`src/rtl/gate_truth_table_scanner.sv`:
```
// -----------------------------------------------------------------------------
// gate_truth_table_scanner
//
// Purpose:
//   N-input configurable logic gate (AND/OR/NAND/NOR/XOR/XNOR) with a built-in
//   sweep engine. A start pulse in IDLE latches the gate mode, then the engine
//   applies every input vector 0..2^N-1 (one per clock) to the gate and
//   captures each result into a 2^N-bit truth-table register.
//
// Parameters:
//   N           number of gate inputs, legal range 1..6 (table <= 64 bits)
//
// Ports:
//   clk         system clock, rising edge
//   rst         synchronous reset, active-high
//   start       scan request, sampled only in IDLE
//   mode[2:0]   gate select: 000 AND, 001 OR, 010 NAND, 011 NOR, 100 XOR,
//               101 XNOR; 110/111 illegal (rejected with a mode_err pulse)
//   busy        high while the sweep is running
//   done        one-cycle pulse when table_out is complete
//   mode_err    one-cycle pulse when start arrives with an illegal mode
//   vec_out     input vector currently applied to the gate (0 when idle)
//   y_out       gate output for vec_out under the latched mode (0 when idle)
//   table_out   captured truth table; bit i = gate result for vector i
//   ones_count  number of ones in the table (only with GATE_SCAN_POPCOUNT_EN)
//
// Optional feature:
//   GATE_SCAN_POPCOUNT_EN  adds the ones_count output and its counter.
// -----------------------------------------------------------------------------
module gate_truth_table_scanner #(
  parameter int N = 2
) (
  input  logic               clk,
  input  logic               rst,
  input  logic               start,
  input  logic [2:0]         mode,
  output logic               busy,
  output logic               done,
  output logic               mode_err,
  output logic [N-1:0]       vec_out,
  output logic               y_out,
  output logic [(1<<N)-1:0]  table_out
`ifdef GATE_SCAN_POPCOUNT_EN
  ,
  output logic [N:0]         ones_count
`endif
);

  localparam int T = 1 << N;

  typedef enum logic [1:0] {
    ST_IDLE = 2'd0,
    ST_SCAN = 2'd1,
    ST_DONE = 2'd2
  } state_t;

  // Only the six defined gate codes start a scan.
  function automatic logic mode_legal(input logic [2:0] m);
    logic ok;
    case (m)
      3'b000, 3'b001, 3'b010,
      3'b011, 3'b100, 3'b101: ok = 1'b1;
      default:                ok = 1'b0;
    endcase
    return ok;
  endfunction

  // Gate function over the whole vector; reduction operators make N=1 a buffer
  // for AND/OR/XOR automatically.
  function automatic logic gate_eval(input logic [2:0] m, input logic [N-1:0] v);
    logic g;
    case (m)
      3'b000:  g = &v;
      3'b001:  g = |v;
      3'b010:  g = ~(&v);
      3'b011:  g = ~(|v);
      3'b100:  g = ^v;
      3'b101:  g = ~(^v);
      default: g = 1'b0;
    endcase
    return g;
  endfunction

  state_t          state_q;
  logic [N-1:0]    idx_q;
  logic [N-1:0]    idx_d;
  logic [2:0]      mode_q;
  logic [T-1:0]    table_q;
  logic            busy_q;
  logic            done_q;
  logic            mode_err_q;
  logic            y_s;
`ifdef GATE_SCAN_POPCOUNT_EN
  logic [N:0]      ones_q;
`endif

  assign idx_d = idx_q + {{(N-1){1'b0}}, 1'b1};

  // Gate output: driven only while scanning so idle outputs read zero even
  // for the inverting modes.
  always_comb begin
    y_s = 1'b0;
    if (busy_q) begin
      y_s = gate_eval(mode_q, idx_q);
    end else begin
      y_s = 1'b0;
    end
  end

  // Sweep FSM with its registered outputs; idx_q is kept at zero outside the
  // sweep so it can drive vec_out directly.
  always_ff @(posedge clk) begin
    if (rst) begin
      state_q    <= ST_IDLE;
      idx_q      <= {N{1'b0}};
      mode_q     <= 3'b000;
      table_q    <= {T{1'b0}};
      busy_q     <= 1'b0;
      done_q     <= 1'b0;
      mode_err_q <= 1'b0;
`ifdef GATE_SCAN_POPCOUNT_EN
      ones_q     <= {(N+1){1'b0}};
`endif
    end else begin
      done_q     <= 1'b0;
      mode_err_q <= 1'b0;
      case (state_q)
        ST_IDLE: begin
          if (start) begin
            if (mode_legal(mode)) begin
              mode_q  <= mode;
              idx_q   <= {N{1'b0}};
              table_q <= {T{1'b0}};
              busy_q  <= 1'b1;
              state_q <= ST_SCAN;
`ifdef GATE_SCAN_POPCOUNT_EN
              ones_q  <= {(N+1){1'b0}};
`endif
            end else begin
              mode_err_q <= 1'b1;
            end
          end
        end
        ST_SCAN: begin
          table_q[idx_q] <= y_s;
`ifdef GATE_SCAN_POPCOUNT_EN
          if (y_s) begin
            ones_q <= ones_q + {{N{1'b0}}, 1'b1};
          end
`endif
          // Last vector reached: finish instead of wrapping the counter.
          if (&idx_q) begin
            idx_q   <= {N{1'b0}};
            busy_q  <= 1'b0;
            done_q  <= 1'b1;
            state_q <= ST_DONE;
          end else begin
            idx_q   <= idx_d;
          end
        end
        ST_DONE: begin
          state_q <= ST_IDLE;
        end
        default: begin
          state_q <= ST_IDLE;
          idx_q   <= {N{1'b0}};
          busy_q  <= 1'b0;
        end
      endcase
    end
  end

  assign busy      = busy_q;
  assign done      = done_q;
  assign mode_err  = mode_err_q;
  assign vec_out   = idx_q;
  assign y_out     = y_s;
  assign table_out = table_q;
`ifdef GATE_SCAN_POPCOUNT_EN
  assign ones_count = ones_q;
`endif

endmodule

```
`config.mk`:
```
export PLATFORM = ihp-sg13g2
export DESIGN_NAME = gate_truth_table_scanner
export DESIGN_NICKNAME = d
export VERILOG_FILES = /design/src/rtl/gate_truth_table_scanner.sv
export SDC_FILE = /design/constraint.sdc
export NUM_CORES = 1
export LEC_CHECK = 0
export BUFFER_PORTS_ARGS = -buffer_cell sg13g2_buf_4
export CORE_AREA = 18 18 81 84
export DETAILED_ROUTE_END_ITERATION = 16
export DIE_AREA = 0 0 99 102
export GPL_TIMING_DRIVEN = 0
export PLACE_DENSITY_LB_ADDON = 0.05
export SYNTH_ARGS = -nofsm -noshare
export SYNTH_HDL_FRONTEND = slang
export SYNTH_SLANG_ARGS = --single-unit
```
`constraint.sdc`:
```
create_clock -name clk -period 2.68 [get_ports clk]
set_clock_uncertainty 0.1 [all_clocks]
set_input_delay 0.67 -clock clk [delete_from_list [all_inputs] [get_ports clk]]
set_output_delay 0.67 -clock clk [all_outputs]
set_load 0.005 [all_outputs]
```
`ihp-sg13g2_excerpts/config.mk`:
```
# Some lines of ihp-sg13g2/config.mk
# A value set with ?= is a default, which the design's own settings replace.
export DONT_USE_CELLS += \
sg13g2_lgcp_1 \
sg13g2_sighold \
sg13g2_slgcp_1 \
sg13g2_dfrbp_2
export IO_PLACER_V ?= Metal2
export IO_PLACER_H ?= Metal3
export MIN_ROUTING_LAYER    ?= Metal2
export MAX_ROUTING_LAYER    ?= Metal5
```
`ihp-sg13g2_excerpts/tech.lef`:
```
# Some lines of ihp-sg13g2/lef/sg13g2_tech.lef
LAYER Metal2
  TYPE ROUTING ;
  DIRECTION VERTICAL ;
  PITCH 0.48 ;
  WIDTH 0.20 ;
END Metal2
LAYER Metal3
  TYPE ROUTING ;
  DIRECTION HORIZONTAL ;
  PITCH 0.42 ;
  WIDTH 0.20 ;
END Metal3
LAYER Metal4
  TYPE ROUTING ;
  DIRECTION VERTICAL ;
  PITCH 0.48 ;
  WIDTH 0.20 ;
END Metal4
LAYER Metal5
  TYPE ROUTING ;
  DIRECTION HORIZONTAL ;
  PITCH 0.42 ;
  WIDTH 0.20 ;
END Metal5
# Some lines of ihp-sg13g2/lef/sg13g2_stdcell.lef
SITE CoreSite
  CLASS CORE ;
  SIZE 0.48 BY 3.78 ;
END CoreSite
```
`ihp-sg13g2_excerpts/setRC.tcl`:
```
# Some lines of ihp-sg13g2/setRC.tcl
# Resistance in kohm and capacitance in pF, per um of wire. Final timing uses extracted values instead.
set_layer_rc -layer Metal2 -resistance 2.53519E-03 -capacitance 1.69121E-04
set_layer_rc -layer Metal3 -resistance 1.54329E-03 -capacitance 1.82832E-04
set_layer_rc -layer Metal4 -resistance 6.31424E-04 -capacitance 1.66454E-04
set_layer_rc -layer Metal5 -resistance 6.84051E-04 -capacitance 8.57431E-05
set_wire_rc -signal -resistance 2.07259E-03 -capacitance 1.73072E-04
set_wire_rc -clock -resistance 2.48603E-03 -capacitance 1.44812E-04
```
`ihp-sg13g2_excerpts/cells.lib`:
```
/* An excerpt, not the whole library; the values are those that the flow read. It holds, for a
   selection of cell families, the type with the most total area after synthesis of the first run.
   Some cells of the worst setup path after layout of the first run are included. Delay tables are
   given for some arcs of that path. Where several tables fit an arc's edges, the slowest sets its
   delay; tables that set no delay on this path are left out. The other tables are samples, cut to
   their first index points. Everything else is left out. */
/* ihp-sg13g2/lib/sg13g2_stdcell_typ_1p20V_25C.lib */
library (sg13g2_stdcell_typ_1p20V_25C) {
  delay_model : table_lookup;
  capacitive_load_unit (1,pf);
  leakage_power_unit : "1pW";
  time_unit : "1ns";
  voltage_unit : "1V";
  nom_temperature : 25;
  nom_voltage : 1.2;
  operating_conditions (sg13g2_stdcell_typ_1p20V_25C) {
    process : 1;
    temperature : 25;
    voltage : 1.2;
  }
  power_lut_template (POWER_7x7ds1) {
    variable_1 : input_transition_time;
    variable_2 : total_output_net_capacitance;
  }
  lu_table_template (TIMING_DELAY_7x7ds1) {
    variable_1 : input_net_transition;
    variable_2 : total_output_net_capacitance;
  }
  power_lut_template (passive_POWER_7x1ds1) {
    variable_1 : input_transition_time;
  }
  cell (sg13g2_a21oi_1) {
    area : 9.072;
    cell_leakage_power : 114.477;
    pin (Y) {
      direction : "output";
      function : "!((A1*A2)+B1)";
    }
    pin (A1) {
      direction : "input";
      capacitance : 0.00301392;
    }
    pin (A2) {
      direction : "input";
      capacitance : 0.00304949;
    }
    pin (B1) {
      direction : "input";
      capacitance : 0.00287829;
    }
  }
  cell (sg13g2_a22oi_1) {
    area : 10.8486;
    pin (Y) {
      direction : "output";
      function : "!((A1*A2)+(B1*B2))";
      timing () {
        related_pin : "A1";
        timing_sense : negative_unate;
        timing_type : combinational;
        when : "(A2 * B1)";
        cell_fall (TIMING_DELAY_7x7ds1) {
          index_1 ("0.0186, 0.0966, 0.174, 0.3294, 0.6408, 1.263, 2.5074");
          index_2 ("0.001, 0.0234, 0.039, 0.0648, 0.108, 0.18, 0.3");
          values ( \
            "0.0444888, 0.13967, 0.203851, 0.309468, 0.486088, 0.779738, 1.26916", \
            "0.0760862, 0.181709, 0.246306, 0.351995, 0.528418, 0.822452, 1.31172", \
            "0.0964667, 0.219119, 0.286968, 0.394017, 0.570446, 0.864198, 1.35382", \
            "0.125164, 0.278817, 0.357611, 0.473245, 0.653671, 0.947439, 1.43627", \
            "0.165257, 0.368365, 0.467166, 0.605635, 0.80794, 1.11461, 1.60538", \
            "0.218782, 0.495993, 0.626001, 0.805434, 1.05386, 1.40935, 1.93562", \
            "0.289321, 0.667657, 0.847273, 1.08691, 1.41549, 1.86299, 2.49097" \
          );
        }
      }
    }
    pin (A1) {
      direction : "input";
      capacitance : 0.00310361;
    }
    pin (A2) {
      direction : "input";
      capacitance : 0.00309569;
    }
    pin (B1) {
      direction : "input";
      capacitance : 0.00303787;
    }
    pin (B2) {
      direction : "input";
      capacitance : 0.00301539;
    }
  }
  cell (sg13g2_buf_1) {
    area : 7.2576;
    pin (X) {
      direction : "output";
      function : "A";
      timing () {
        related_pin : "A";
        timing_sense : positive_unate;
        timing_type : combinational;
        cell_fall (TIMING_DELAY_7x7ds1) {
          index_1 ("0.0186, 0.0966, 0.174, 0.3294, 0.6408, 1.263, 2.5074");
          index_2 ("0.001, 0.0234, 0.039, 0.0648, 0.108, 0.18, 0.3");
          values ( \
            "0.0526983, 0.107891, 0.142774, 0.200168, 0.296146, 0.455843, 0.722237", \
            "0.0854813, 0.142136, 0.177085, 0.234525, 0.330515, 0.491617, 0.756459", \
            "0.105421, 0.163464, 0.198522, 0.256115, 0.352066, 0.511884, 0.778005", \
            "0.132725, 0.194589, 0.229552, 0.287209, 0.383192, 0.54323, 0.809102", \
            "0.16867, 0.237272, 0.27227, 0.32979, 0.425438, 0.585066, 0.851331", \
            "0.212305, 0.292907, 0.329177, 0.387075, 0.482603, 0.641712, 0.908017", \
            "0.262584, 0.362418, 0.402889, 0.463657, 0.559591, 0.719389, 0.985341" \
          );
        }
      }
    }
    pin (A) {
      direction : "input";
      capacitance : 0.00226339;
    }
  }
  cell (sg13g2_dfrbpq_1) {
    area : 48.9888;
    cell_leakage_power : 510.516;
    pin (Q) {
      direction : "output";
      function : "IQ";
    }
    pin (CLK) {
      direction : "input";
      capacitance : 0.00276968;
      internal_power () {
        rise_power (passive_POWER_7x1ds1) {
          index_1 ("0.0186, 0.0966");
          values ( \
            "0.0110468, 0.0106605" \
          );
        }
      }
    }
    pin (D) {
      direction : "input";
      capacitance : 0.00141962;
    }
    pin (RESET_B) {
      direction : "input";
      capacitance : 0.00508666;
    }
    ff (IQ,IQN) {
      clear : "RESET_B'";
      clocked_on : "CLK";
      next_state : "D";
    }
  }
  cell (sg13g2_nand3_1) {
    area : 9.072;
    cell_leakage_power : 87.1848;
    pin (Y) {
      direction : "output";
      function : "!(A*B*C)";
      internal_power () {
        related_pin : "C";
        rise_power (POWER_7x7ds1) {
          index_1 ("0.0186, 0.0966, 0.174");
          index_2 ("0.001, 0.0234");
          values ( \
            "0.00232837, 0.00234017", \
            "0.00211818, 0.00223454", \
            "0.00217747, 0.0021787" \
          );
        }
      }
    }
    pin (A) {
      direction : "input";
      capacitance : 0.00287977;
    }
    pin (B) {
      direction : "input";
      capacitance : 0.00300949;
    }
    pin (C) {
      direction : "input";
      capacitance : 0.00297917;
    }
  }
  cell (sg13g2_nor2b_1) {
    area : 9.072;
    pin (Y) {
      direction : "output";
      function : "!(A+!B_N)";
      timing () {
        related_pin : "A";
        timing_sense : negative_unate;
        timing_type : combinational;
        cell_rise (TIMING_DELAY_7x7ds1) {
          index_1 ("0.0186, 0.0966, 0.174, 0.3294, 0.6408, 1.263, 2.5074");
          index_2 ("0.001, 0.0234, 0.039, 0.0648, 0.108, 0.18, 0.3");
          values ( \
            "0.035322, 0.168088, 0.258256, 0.406608, 0.655046, 1.06863, 1.75833", \
            "0.0582541, 0.20336, 0.293643, 0.442558, 0.691437, 1.1055, 1.79641", \
            "0.0706163, 0.236802, 0.328509, 0.477004, 0.725775, 1.13966, 1.83025", \
            "0.0874777, 0.29499, 0.396034, 0.549591, 0.798989, 1.21307, 1.90281", \
            "0.110197, 0.382883, 0.507566, 0.682776, 0.945476, 1.363, 2.05223", \
            "0.139934, 0.503086, 0.664438, 0.88547, 1.19399, 1.64713, 2.34657", \
            "0.178388, 0.659803, 0.878622, 1.17002, 1.56731, 2.11396, 2.89765" \
          );
        }
      }
    }
    pin (A) {
      direction : "input";
      capacitance : 0.00292348;
    }
    pin (B_N) {
      direction : "input";
      capacitance : 0.00226593;
    }
  }
}
```
# Yosys cells after proc, flatten, opt, wreduce, memory -nomap -nowiden
# Index checks and enable logic that the tools add are counted.
[word_totals]
regBits = 14
out_inout_bits = 10
[classes]
add_sub_neg = 1
magnitude_cmp = 2
eq_ne = 15
n_mux = 26
bitwise = 7
reduce_logical = 16
[ops]
columns = ["operator", "n"]
rows = [
  ["equality test 3 x 2 -> 1 bit (second input constant)", 4],
  ["equality test 3 bit (second input constant)", 4],
  ["2-to-1 mux 2 bit", 6],
  ["AND reduction 3 bit", 4],
  ["2-to-1 mux 1 bit", 11],
  ["2-to-1 mux 4 bit", 2],
  ["one-hot mux 4 bit (2 select lines)", 1],
  ["inverter 1 bit", 7],
  ["equality test 3 x 1 -> 1 bit (second input constant)", 2],
  ["logical NOT 3 bit", 2],
  ["!= test 2 bit (second input constant)", 3],
  ["one-hot mux 1 bit (6 select lines)", 1],
  ["one-hot mux 2 bit (3 select lines)", 1],
  ["OR reduction 6 bit", 1],
  ["bitwise mux 4 bit", 1],
  ["one-hot mux 2 bit (2 select lines)", 1],
  ["AND reduction 4 bit", 1],
  ["OR reduction 2 bit", 2],
  ["less-than comparator 2 x 3 -> 1 bit (second input constant)", 1],
  ["one-hot mux 1 bit (3 select lines)", 1],
  ["OR reduction 3 bit", 1],
  ["adder 2 x 1 -> 2 bit (second input constant)", 1],
  ["demux 1 bit (select 2 bit)", 1],
  ["equality test 2 x 1 -> 1 bit (second input constant)", 1],
  ["other kinds (7)", 7],
]

# Logic depth before layout (Yosys ltp)
# Gate-level depths: netlist of the first run.
[logic_depth]
depth_word = 9
depth_mapped = 5
ltp_nobuf = 4

# Worst setup path before layout of the first run
# No wires, ideal clock.
[synth_timing]
path_type = "register -> output"
start = "register idx_q[0] (netlist: vec_out[0])"
end = "output port y_out"
arrival_ns = 0.716
required_ns = 1.910
slack_ns = 1.194
stages_incl_launch_ff = 6
path_cell_list = "dfrbpq_1 -> buf_8 -> nand2_2 -> a221oi_1 -> a22oi_1 -> nor2b_1"
[synth_via]
elab_chain_cells = 4
word_cells_on_any_way = 8
classes_between = "mux: 2; bitwise: 3; reduce/logical: 3"
[synth_rtl]
columns = ["item", "line", "rtl"]
rows = [
  ["from (decl)", "85", "logic [N-1:0] idx_q;"],
  ["from (signal assigned)", "115", "idx_q <= {N{1'b0}};"],
  ["from (signal assigned)", "132", "idx_q <= {N{1'b0}};"],
  ["from (signal assigned)", "153", "idx_q <= {N{1'b0}};"],
  ["parity 2 bit, or another cell as far along", "77, 78", ""],
  ["inverter 1 bit (on tied branches)", "78, 75, 76", ""],
  ["one-hot mux 1 bit (6 select lines) (*)", "72", "case (m)"],
  ["2-to-1 mux 1 bit (*)", "103", "if (busy_q) begin"],
  ["to (decl)", "41", "output logic y_out,"],
]
# Mark *: on every way between the ends. The rest lies on a longest branch, timed or not.

# Final worst setup path of the first run
# Same ends and word-level chain as after synthesis.

# Use of the excerpt's cells after synthesis of the first run
[synth_cell_usage]
columns = ["lib_cell", "n", "area_um2"]
rows = [
  ["dfrbpq_1", 14, 685.8],
  ["nand3_1", 8, 72.6],
  ["a21oi_1", 7, 63.5],
  ["nor2b_1", 7, 63.5],
  ["a22oi_1", 1, 10.8],
  ["other types (20)", 44, 453.6],
  ["total", 81, 1349.9],
]

# Slew, load and delay along the final worst setup path of the first run
# Extracted parasitics: loads include the wires, and delays are computed at the effective capacitance, not at the whole load.
[layout_launch]
path_type = "register -> output"
launch_clock_arrival_ns = 0.1759
[layout_path_arcs]
columns = ["lib_cell", "pins", "edges", "input_wire_delay_ns", "input_slew_ns", "output_load_pF", "arc_delay_ns"]
rows = [
  ["dfrbpq_1", "CLK -> Q", "rise -> fall", 0.0000, 0.0785, 0.0325, 0.2581],
  ["buf_8", "A -> X", "fall -> fall", 0.0006, 0.1051, 0.0140, 0.1076],
  ["buf_1", "A -> X", "fall -> fall", 0.0001, 0.0239, 0.0324, 0.1299],
  ["o21ai_1", "A1 -> Y", "fall -> rise", 0.0001, 0.1057, 0.0038, 0.1177],
  ["a22oi_1", "A1 -> Y", "rise -> fall", 0.0000, 0.0871, 0.0216, 0.1677],
  ["nor2b_1", "A -> Y", "fall -> rise", 0.0004, 0.1556, 0.0062, 0.1054],
  ["buf_4", "A -> X", "rise -> rise", 0.0001, 0.0891, 0.0067, 0.1133],
]
[layout_path_end]
arrival_ns = 1.1768
required_ns = 1.9100
slack_ns = 0.7332

==> flow_metrics.tcl, run 1 <==
set metrics [dict create \
    synth_area_mm2 0.001350 \
    hold_viol_final 0 \
    ir_drop_mv 1.313 \
    antenna_found_initial 0 \
    avgRoutedWirePerCell_um 20.06 \
    antennaDiodeCount 0 \
    viasPerCell 5.339 \
    gp_congestion 0.4701 \
    fin_crit_ns 1.947 \
    start_util_pct 33.67 \
    dpl_cell_area_mm2 0.001677 \
    grtUsageTotal_pct 3.515 \
    outcome "completed" \
    cp_max_fo 8 \
    rsz0062_at_grt "false" \
    comb_power_share_pct 10.7 \
    die_w_um 99 \
    post-route-period-util_pct 72.64 \
    synth_seq_cells 14 \
    final_antenna_net_count 0 \
    ys_seq_area_share_pct 50.81 \
    layout.nets 123 \
    avgSynthCellArea_um2 16.67 \
    postCtsHoldBufs 0 \
    post-cts-setup-buffers 0 \
    crit_path_max_incr_delay_ns 0.26 \
    cp_slowest_cell "dfrbpq_1" \
    cp-start-kind "flop" \
    numPortBuffers 14 \
    drtPass1Iterations 4 \
    intPower_w 0.0003334 \
    tightest_slew_ns 0.2172 \
    power.switching_fraction_pct 16.66 \
    grt_pass1_vias 628 \
    synth.distinct_cells 25 \
    drive_gt1_share_pct 19.13 \
    core_area_mm2 0.004010 \
    htreeDepth 1 \
    critical-path-top-delay-family "buffers and inverters" \
    cts_resized 0 \
    area_growth_pct 26.21 \
    p_per_area_mw_per_mm2 234.9 \
    cts.clk_slew.worst_paths_ns 0.08 \
    p_switching_w 0.00006669 \
    drtIter0Drc 35 \
    fin_util_pct 42.49 \
    path_buf_inv 3 \
    clockBufferDepth 2 \
    hp-class "flop to flop" \
    p_leak_nw 149.0 \
    synth_top_area_share_pct 50.81 \
    synth_cells 81 \
    max_freq_mhz 513.7 \
    ios 16 \
    via_count 614 \
    p_clk_share_pct 15.8 \
    setup-tns-final_ns 0 \
    worstSetupPathType "flop to output port" \
    busiest_layer "Metal2" \
    yosysWarnings 1 \
    layout_common_cells "15 x buf_4, 14 x dfrbpq_1, 14 x tiehi" \
    seqPwrFrac_pct 73.5 \
    power_w 0.0004002 \
    place_ws_ns 0.9240 \
    overflow 0 \
    fin_ws_ns 0.7332 \
    grt_use_metal3_pct 5.425 \
    routed_wirelength_um 2307 \
    die_h_um 102 \
    clock_sinks 14 \
    cts-root-buf "buf_2" \
    stdcell_area_mm2 0.001704 \
    synth_ff_type "dfrbpq_1" \
    drc_errors 0 \
    taps 0 \
    fanout_violations 0 \
    dp_hpwl_um 1845 \
    mostFrequentLayoutCell "buf_4" \
    dieArea_mm2 0.01010 \
    worstSetupEndpointType "output port" \
    crit_required_ns 1.91 \
    grt_start_max_net_pins 9 \
    drv_cap 0 \
    clock_latency_ns 0.18 \
    crit_arrival_ns 1.18 \
    critical_path.cell_chain "buf_8 -> buf_1 -> o21ai_1 -> a22oi_1 -> nor2b_1 -> buf_4" \
    synth_area_leaders "dfrbpq_1 51%, nand3_1 5.4%, a21oi_1 4.7%" \
    cts_tree "done" \
    grtUsagemetal2_pct 8.980 \
    use_metal4_pct 0 \
    cts_buffers 3 \
    slew_headroom_pct 91.34 \
    yosysTopAreaCell "dfrbpq_1" \
    grt_pass1_wl_um 3780 \
    row_count 17 \
    setup_viol 0 \
    drv_slew 0 \
]
==> layer usage <==
metal	part of all wire, %	vias up	wire [um]
Metal1	-	348	-
Metal4	0.87	0	20
Metal2	56	262	1296
Metal3	43	4	990
Metal5	0	-	0
==> power by group through the flow <==
| stage | clock network (W) | logic (W) | registers [W] |
|---|---|---|---|
| floorplan | 0 | 0.0000289 | 0.000299 |
| detailed placement | 0 | 0.0000430 | 0.000301 |
| finish | 0.0000632 | 0.0000427 | 0.000294 |
| global placement | 0 | 0.0000412 | 0.000301 |
| global route | 0.0000773 | 0.0000483 | 0.000294 |
| CTS | 0.0000687 | 0.0000432 | 0.000294 |
==> flip-flops by register name, summed over array words and instances, names as in the netlist <==
signal     count
table_out      4
mode_q         3
state_q        2
vec_out        2
busy           1
done           1
mode_err       1
==> Yosys cell counts (all sizes together) (2+ instances only) <==
cell type / n
dfrbpq: 14
nand2: 8
nand3: 8
nor2b: 8
a21oi: 7
o21ai: 6
and2: 4
nand4: 4
nor2: 4
buf: 3
mux2: 3
inv: 2
nor3: 2
==> cell families after synthesis <==
family / count (synthesis) / share of synthesized area (%)
multiplexers: 3 / 4.032
AO/OA/AOI/OAI: 16 / 11.56
XOR/XNOR: 2 / 2.151
other: 1 / 0.5376
flip-flops: 14 / 50.81
buffers and inverters: 5 / 4.301
AND/OR/NAND/NOR: 40 / 26.61
==> final cells by class <==
| class | count | area [um^2] |
|---|---|---|
| Multi-Input combinational cell | 61 | 598.8 |
| Inverter | 2 | 10.89 |
| Fill cell | 267 | 2306 |
| Clock buffer | 3 | 27.22 |
| Timing Repair Buffer | 18 | 232.2 |
| Buffer | 3 | 47.17 |
| Tie cell | 14 | 101.6 |
| Sequential cell | 14 | 685.8 |
==> worst reg2reg max path, stage delays in order, from the launching register on <==
cell,delay [ns]
dfrbpq_1,0.28
buf_8,0.11
buf_1,0.15
nand3_1,0.20
nand3b_1,0.15
a21oi_1,0.07
==> path summary, 6_finish.rpt <==
path,start,to,slack [ns],cells past startpoint
max,vec_out[0],y_out,0.73,6
min,table_out[0],table_out[0],0.21,2
max reg2reg,vec_out[0],table_out[3],1.50,5
min reg2reg,table_out[0],table_out[0],0.21,2
==> metrics by stage <==
step | std cells | hold WS, ns
2_1_floorplan | 94 | 0.1765
3_3_place_gp | 108 | 0.1900
4_1_cts | 115 | 0.2168
5_1_grt | 115 | 0.2307
3_5_place_dp | 112 | 0.1928
6_report | 115 | 0.2126
(Power assumes the default switching activity.)
==> run 2: changes to the inputs <==
Settings changed: ABC_AREA set to 1.
Clock period 2.68 ns to 1.9 ns, I/O delays scaled along.
==> flow_metrics.tcl, run 2 <==
set metrics [dict create \
    yosysTopAreaCell "dfrbpq_1" \
    dpl_cell_area_mm2 0.001582 \
    avgRoutedWirePerCell_um 19.61 \
    postCtsHoldBufs 0 \
    post-route-period-util_pct 92.15 \
    cp-start-kind "flop" \
    critPathLaunch "vec_out[1]" \
    avgSynthCellArea_um2 15.69 \
    drc_errors 0 \
    p_leak_nw 153.8 \
    cts-root-buf "buf_2" \
    die_h_um 102 \
    yosysWarnings 1 \
    numPortBuffers 15 \
    core_area_mm2 0.004010 \
    p_per_area_mw_per_mm2 349.1 \
    start_util_pct 31.31 \
    r2r_end "table_out[3]" \
    nFillCells 267 \
    synth_area_leaders "dfrbpq_1 55%, a21oi_1 12%, nand2_1 5.8%" \
    die_w_um 99 \
    fin_crit_ns 1.751 \
    mostFrequentLayoutCell "a21oi_1" \
    drtPass1Iterations 4 \
    layout_common_cells "17 x a21oi_1, 15 x buf_4, 14 x dfrbpq_1, 14 x tiehi" \
    multi_input_area_um2 484.4 \
    drv_cap 0 \
    fanout_violations 0 \
    r2r_start "vec_out[1]" \
    htreeDepth 1 \
    layout.nets 122 \
    rsz0062_at_grt "false" \
    synth_ff_type "dfrbpq_1" \
    antennaDiodeCount 0 \
    ir_drop_mv 1.568 \
    drive_gt1_share_pct 20.18 \
    dieArea_mm2 0.01010 \
    ios 16 \
    grtUsageTotal_pct 3.431 \
    worstSetupEndpointType "output port" \
    r2r_setup_slack_ns 0.72 \
    max_freq_mhz 571.2 \
    clock_latency_ns 0.17 \
    taps 0 \
    intPower_w 0.0004686 \
    outcome "completed" \
    dp_hpwl_um 1822 \
    area_growth_pct 28.90 \
    crit_arrival_ns 1.18 \
    comb_power_share_pct 10.1 \
    cts_tree "done" \
    grt_start_max_net_pins 9 \
    fin_ws_ns 0.1492 \
    ff2ff_path_depth 9 \
    synth_seq_cells 14 \
    seqPwrFrac_pct 74.1 \
    hold_viol_final 0 \
    tightest_slew_ns 0.1656 \
    gp_congestion 0.4653 \
    cp_max_fo 8 \
    cp-endpoint "y_out" \
    regArea_um2 685.8 \
    viasPerCell 5.035 \
    hp-class "flop to flop" \
    synth_most_common_cell "a21oi_1" \
    power.switching_fraction_pct 17.03 \
    p_clk_share_pct 15.8 \
    synthTopCellsByCount "17 x a21oi_1, 14 x dfrbpq_1, 10 x inv_1, 10 x nand2_1, 7 x o21ai_1" \
    largest_reg_flops 4 \
    grt_pass1_wl_um 3693 \
    fin_util_pct 40.36 \
    overflow 0 \
    synth_top_area_share_pct 54.62 \
    stdcell_area_mm2 0.001618 \
    setup-tns-final_ns 0 \
    cts_buffers 3 \
    clockBufferDepth 2 \
    via_count 574 \
    synth.distinct_cells 16 \
    drtIter0Drc 31 \
    final_antenna_net_count 0 \
    routed_wirelength_um 2235 \
    antenna_found_initial 0 \
    synth_area_mm2 0.001256 \
    synth_cells 80 \
    worstSetupPathType "flop to output port" \
    ys_seq_area_share_pct 54.62 \
    p_switching_w 0.00009619 \
    place_ws_ns 0.2549 \
    drv_slew 0 \
    setup_viol 0 \
    crit_required_ns 1.32 \
    slew_headroom_pct 93.40 \
    clock_sinks 14 \
    grt_pass1_vias 575 \
    row_count 17 \
    cts.clk_slew.worst_paths_ns 0.08 \
]
## run 2: worst min-delay path by stage
stage	from	to	slack, ns	cells after the start
final	state_q[1]	mode_err	0.18	1
after CTS	state_q[1]	mode_err	0.19	1
after floorplan	state_q[1]	mode_err	0.15	1
after global routing	state_q[1]	mode_err	0.21	1
after detailed placement	state_q[1]	mode_err	0.17	1
after global placement	state_q[1]	mode_err	0.17	1
## run 2: metrics by stage
stage	instances	hold WS [ns]	total power (W)
6_report	114	0.1834	0.0005650
5_1_grt	114	0.2097	0.0005927
3_5_place_dp	110	0.1650	0.0004849
2_1_floorplan	93	0.1508	0.0004571
3_3_place_gp	108	0.1677	0.0004826
4_1_cts	113	0.1885	0.0005721
## run 2: critical path: stages, from the launching register on
cell and delay, ns:
dfrbpq_1 0.22, buf_8 0.08, buf_2 0.12, xor2_1 0.14
nand2_1 0.06, nand3_1 0.04, nand2_1 0.05, nand2_1 0.05
nand2_2 0.11, inv_1 0.05, buf_4 0.09
## run 2: kinds of logic (layout without fill, tap and decap cells)
| group | after synthesis | in the layout | synth area share (%) |
|---|---|---|---|
| compound gates | 24 | 24 | 17.34 |
| xor+xnor | 2 | 2 | 2.312 |
| buf+inv | 11 | 32 | 6.214 |
| flops | 14 | 14 | 54.62 |
| other cells | 1 | 14 | 0.5780 |
| simple gates | 28 | 28 | 18.93 |
## run 2: layout make-up
cell class / instances / share of cell area (%)
Inverter: 10 / 3.363
Clock buffer: 3 / 1.682
Buffer: 1 / 1.457
Multi-Input combinational cell: 54 / 29.93
Timing Repair Buffer: 18 / 14.91
Sequential cell: 14 / 42.38
Tie cell: 14 / 6.278
## run 2: layer usage
layer	vias up	part of all wire (%)	routed length, um	GRT usage [%]
Metal5	-	0	0	0
Metal4	0	2.6	57	0
Metal3	8	40	897	4.608
Metal2	236	57	1280	9.638
Metal1	330	-	-	-
## run 2: power groups by stage
stage	sequential, W	clock, W	combinational [W]
detailed placement	0.000428	0	0.0000568
floorplan	0.000426	0	0.0000312
CTS	0.000418	0.0000968	0.0000570
global placement	0.000428	0	0.0000548
global route	0.000418	0.000108	0.0000663
finish	0.000419	0.0000892	0.0000568
## run 2: repair_timing
action / 4_1_cts / 5_1_grt
setup buffers: 0 / 1
setup endpoints to repair: 0 / 1
resized for setup: 0 / 1
==> run 3: changes to the inputs <==
Settings changed: CORE_AREA 18 18 81 84 to 22 22 85 88, DIE_AREA 0 0 99 102 to 0 0 107 110.
Clock period 1.9 ns to 1.8 ns, I/O delays scaled along.
==> flow_metrics.tcl, run 3 (synthesized netlist as in run 2, its figures left out) <==
set metrics [dict create \
    outcome "completed" \
    drv_cap 0 \
    clock_sinks 14 \
    fin_ws_ns 0.1155 \
    cts.clk_slew.worst_paths_ns 0.08 \
    r2r_start "vec_out[1]" \
    avgRoutedWirePerCell_um 20.12 \
    viasPerCell 4.879 \
    layout_common_cells "17 x a21oi_1, 15 x buf_4, 14 x tiehi" \
    fin_crit_ns 1.684 \
    gp_congestion 0.4714 \
    tightest_slew_ns 0.1683 \
    worstSetupEndpointType "output port" \
    htreeDepth 1 \
    dp_hpwl_um 1852 \
    routed_wirelength_um 2334 \
    dieArea_mm2 0.01177 \
    setup-tns-final_ns 0 \
    worstHoldEndpoint "mode_err" \
    setup_viol 0 \
    worstSetupPathType "flop to output port" \
    drv_slew 0 \
    grt_pass1_wl_um 3542 \
    place_ws_ns 0.1678 \
    crit_required_ns 1.25 \
    max_freq_mhz 593.7 \
    r2r_setup_slack_ns 0.56 \
    drtPass1Iterations 4 \
    cts_buffers 3 \
    hold_viol_final 0 \
    cp-start-kind "flop" \
    overflow 0 \
    cts_tree "done" \
    grt_start_max_net_pins 9 \
    start_util_pct 31.07 \
    ir_drop_mv 2.119 \
    row_count 17 \
    nFillCells 268 \
    hp-class "flop to flop" \
    die_w_um 107 \
    die_h_um 110 \
    core_area_mm2 0.004041 \
    ff2ff_path_depth 10 \
    rsz0062_at_grt "false" \
    slew_headroom_pct 93.29 \
    post-route-period-util_pct 93.58 \
    hp-start "state_q[1]" \
    ios 16 \
    antennaDiodeCount 0 \
    mostFrequentLayoutCell "a21oi_1" \
    drive_gt1_share_pct 20.69 \
    grtUsageTotal_pct 2.884 \
    p_leak_nw 155.7 \
    via_count 566 \
    worstHoldPathCells 1 \
    cp_max_fo 8 \
    postCtsHoldBufs 0 \
    p_per_area_mw_per_mm2 366.1 \
    cts-root-buf "buf_2" \
    largest_reg_flops 4 \
    area_growth_pct 30.20 \
    drc_errors 0 \
    grt_pass1_vias 563 \
    drtIter0Drc 35 \
    r2r_end "table_out[0]" \
    clock_latency_ns 0.17 \
    final_antenna_net_count 0 \
    numPortBuffers 15 \
    layout.nets 124 \
    antenna_found_initial 0 \
    crit_arrival_ns 1.13 \
    clockBufferDepth 2 \
    taps 0 \
    fanout_violations 0 \
]
run 3: cell types whose count changed in the layout (fill, tap and decap cells not counted), sizes merged:
| cell | change |
|---|---|
| buf | +2 |
run 3: cell type report:
class                      count  area, um^2  area share, %
clock buffer                   3       27.22          1.665
inverter                      10       54.43          3.330
timing repair buffer          20       255.8          15.65
tie                           14       101.6          6.215
sequential                    14       687.7          42.06
buffer                         1       23.59          1.443
multi-input combinational     54       484.4          29.63
run 3: report_power, final:
group | internal, W | switching [W]
Combinational | 0.0000281 | 0.0000332
Sequential | 0.000433 | 0.00000838
Clock | 0.0000337 | 0.0000616
Total | 0.000495 | 0.000103
run 3: worst max-delay path, stage by stage, from the launching register on:
cell and delay, ns:
dfrbpq_2 0.22, buf_8 0.07, buf_2 0.12, xor2_1 0.14
nand2_1 0.07, nand3_1 0.05, nand2_1 0.06, nand2_1 0.06
nand2_2 0.06, inv_1 0.04, buf_4 0.08
run 3: metrics by stage:
stage                power, W  hold WS [ns]  util, %  cell area, um^2  std cells
detailed placement  0.0005117        0.1689    39.16             1582        110
global placement    0.0005094        0.1672    38.80             1568        108
global route        0.0006216        0.2110    40.46             1635        116
floorplan           0.0004825        0.1508        -             1350         93
finish              0.0005985        0.1873    40.46             1635        116
CTS                 0.0006029        0.1934    39.87             1611        113
run 3: what timing repair did:
action                                  CTS  global route
endpoints found under the setup margin    1             1
cloned                                    0             0
gates resized for setup                   1             1
setup buffers                             0             3
run 3: how the worst max path moves through the flow:
| stage | from | end | slack (ns) | cells after the start |
|---|---|---|---|---|
| finish | vec_out[1] | y_out | 0.12 | 10 |
| detailed placement | vec_out[1] | y_out | 0.17 | 10 |
| global placement | vec_out[0] | y_out | 0.37 | 8 |
| CTS | vec_out[1] | y_out | 0.01 | 10 |
| floorplan | vec_out[1] | y_out | 0.58 | 8 |
| global route | vec_out[1] | y_out | 0.004 | 10 |
run 3: routing by layer:
metal / global-route usage, % / vias to the layer above / wire length, um
Metal1: - / 334 / -
Metal2: 8.292 / 230 / 1406
Metal3: 3.758 / 2 / 924
Metal4: 0 / 0 / 3
Metal5: 0 / - / 0
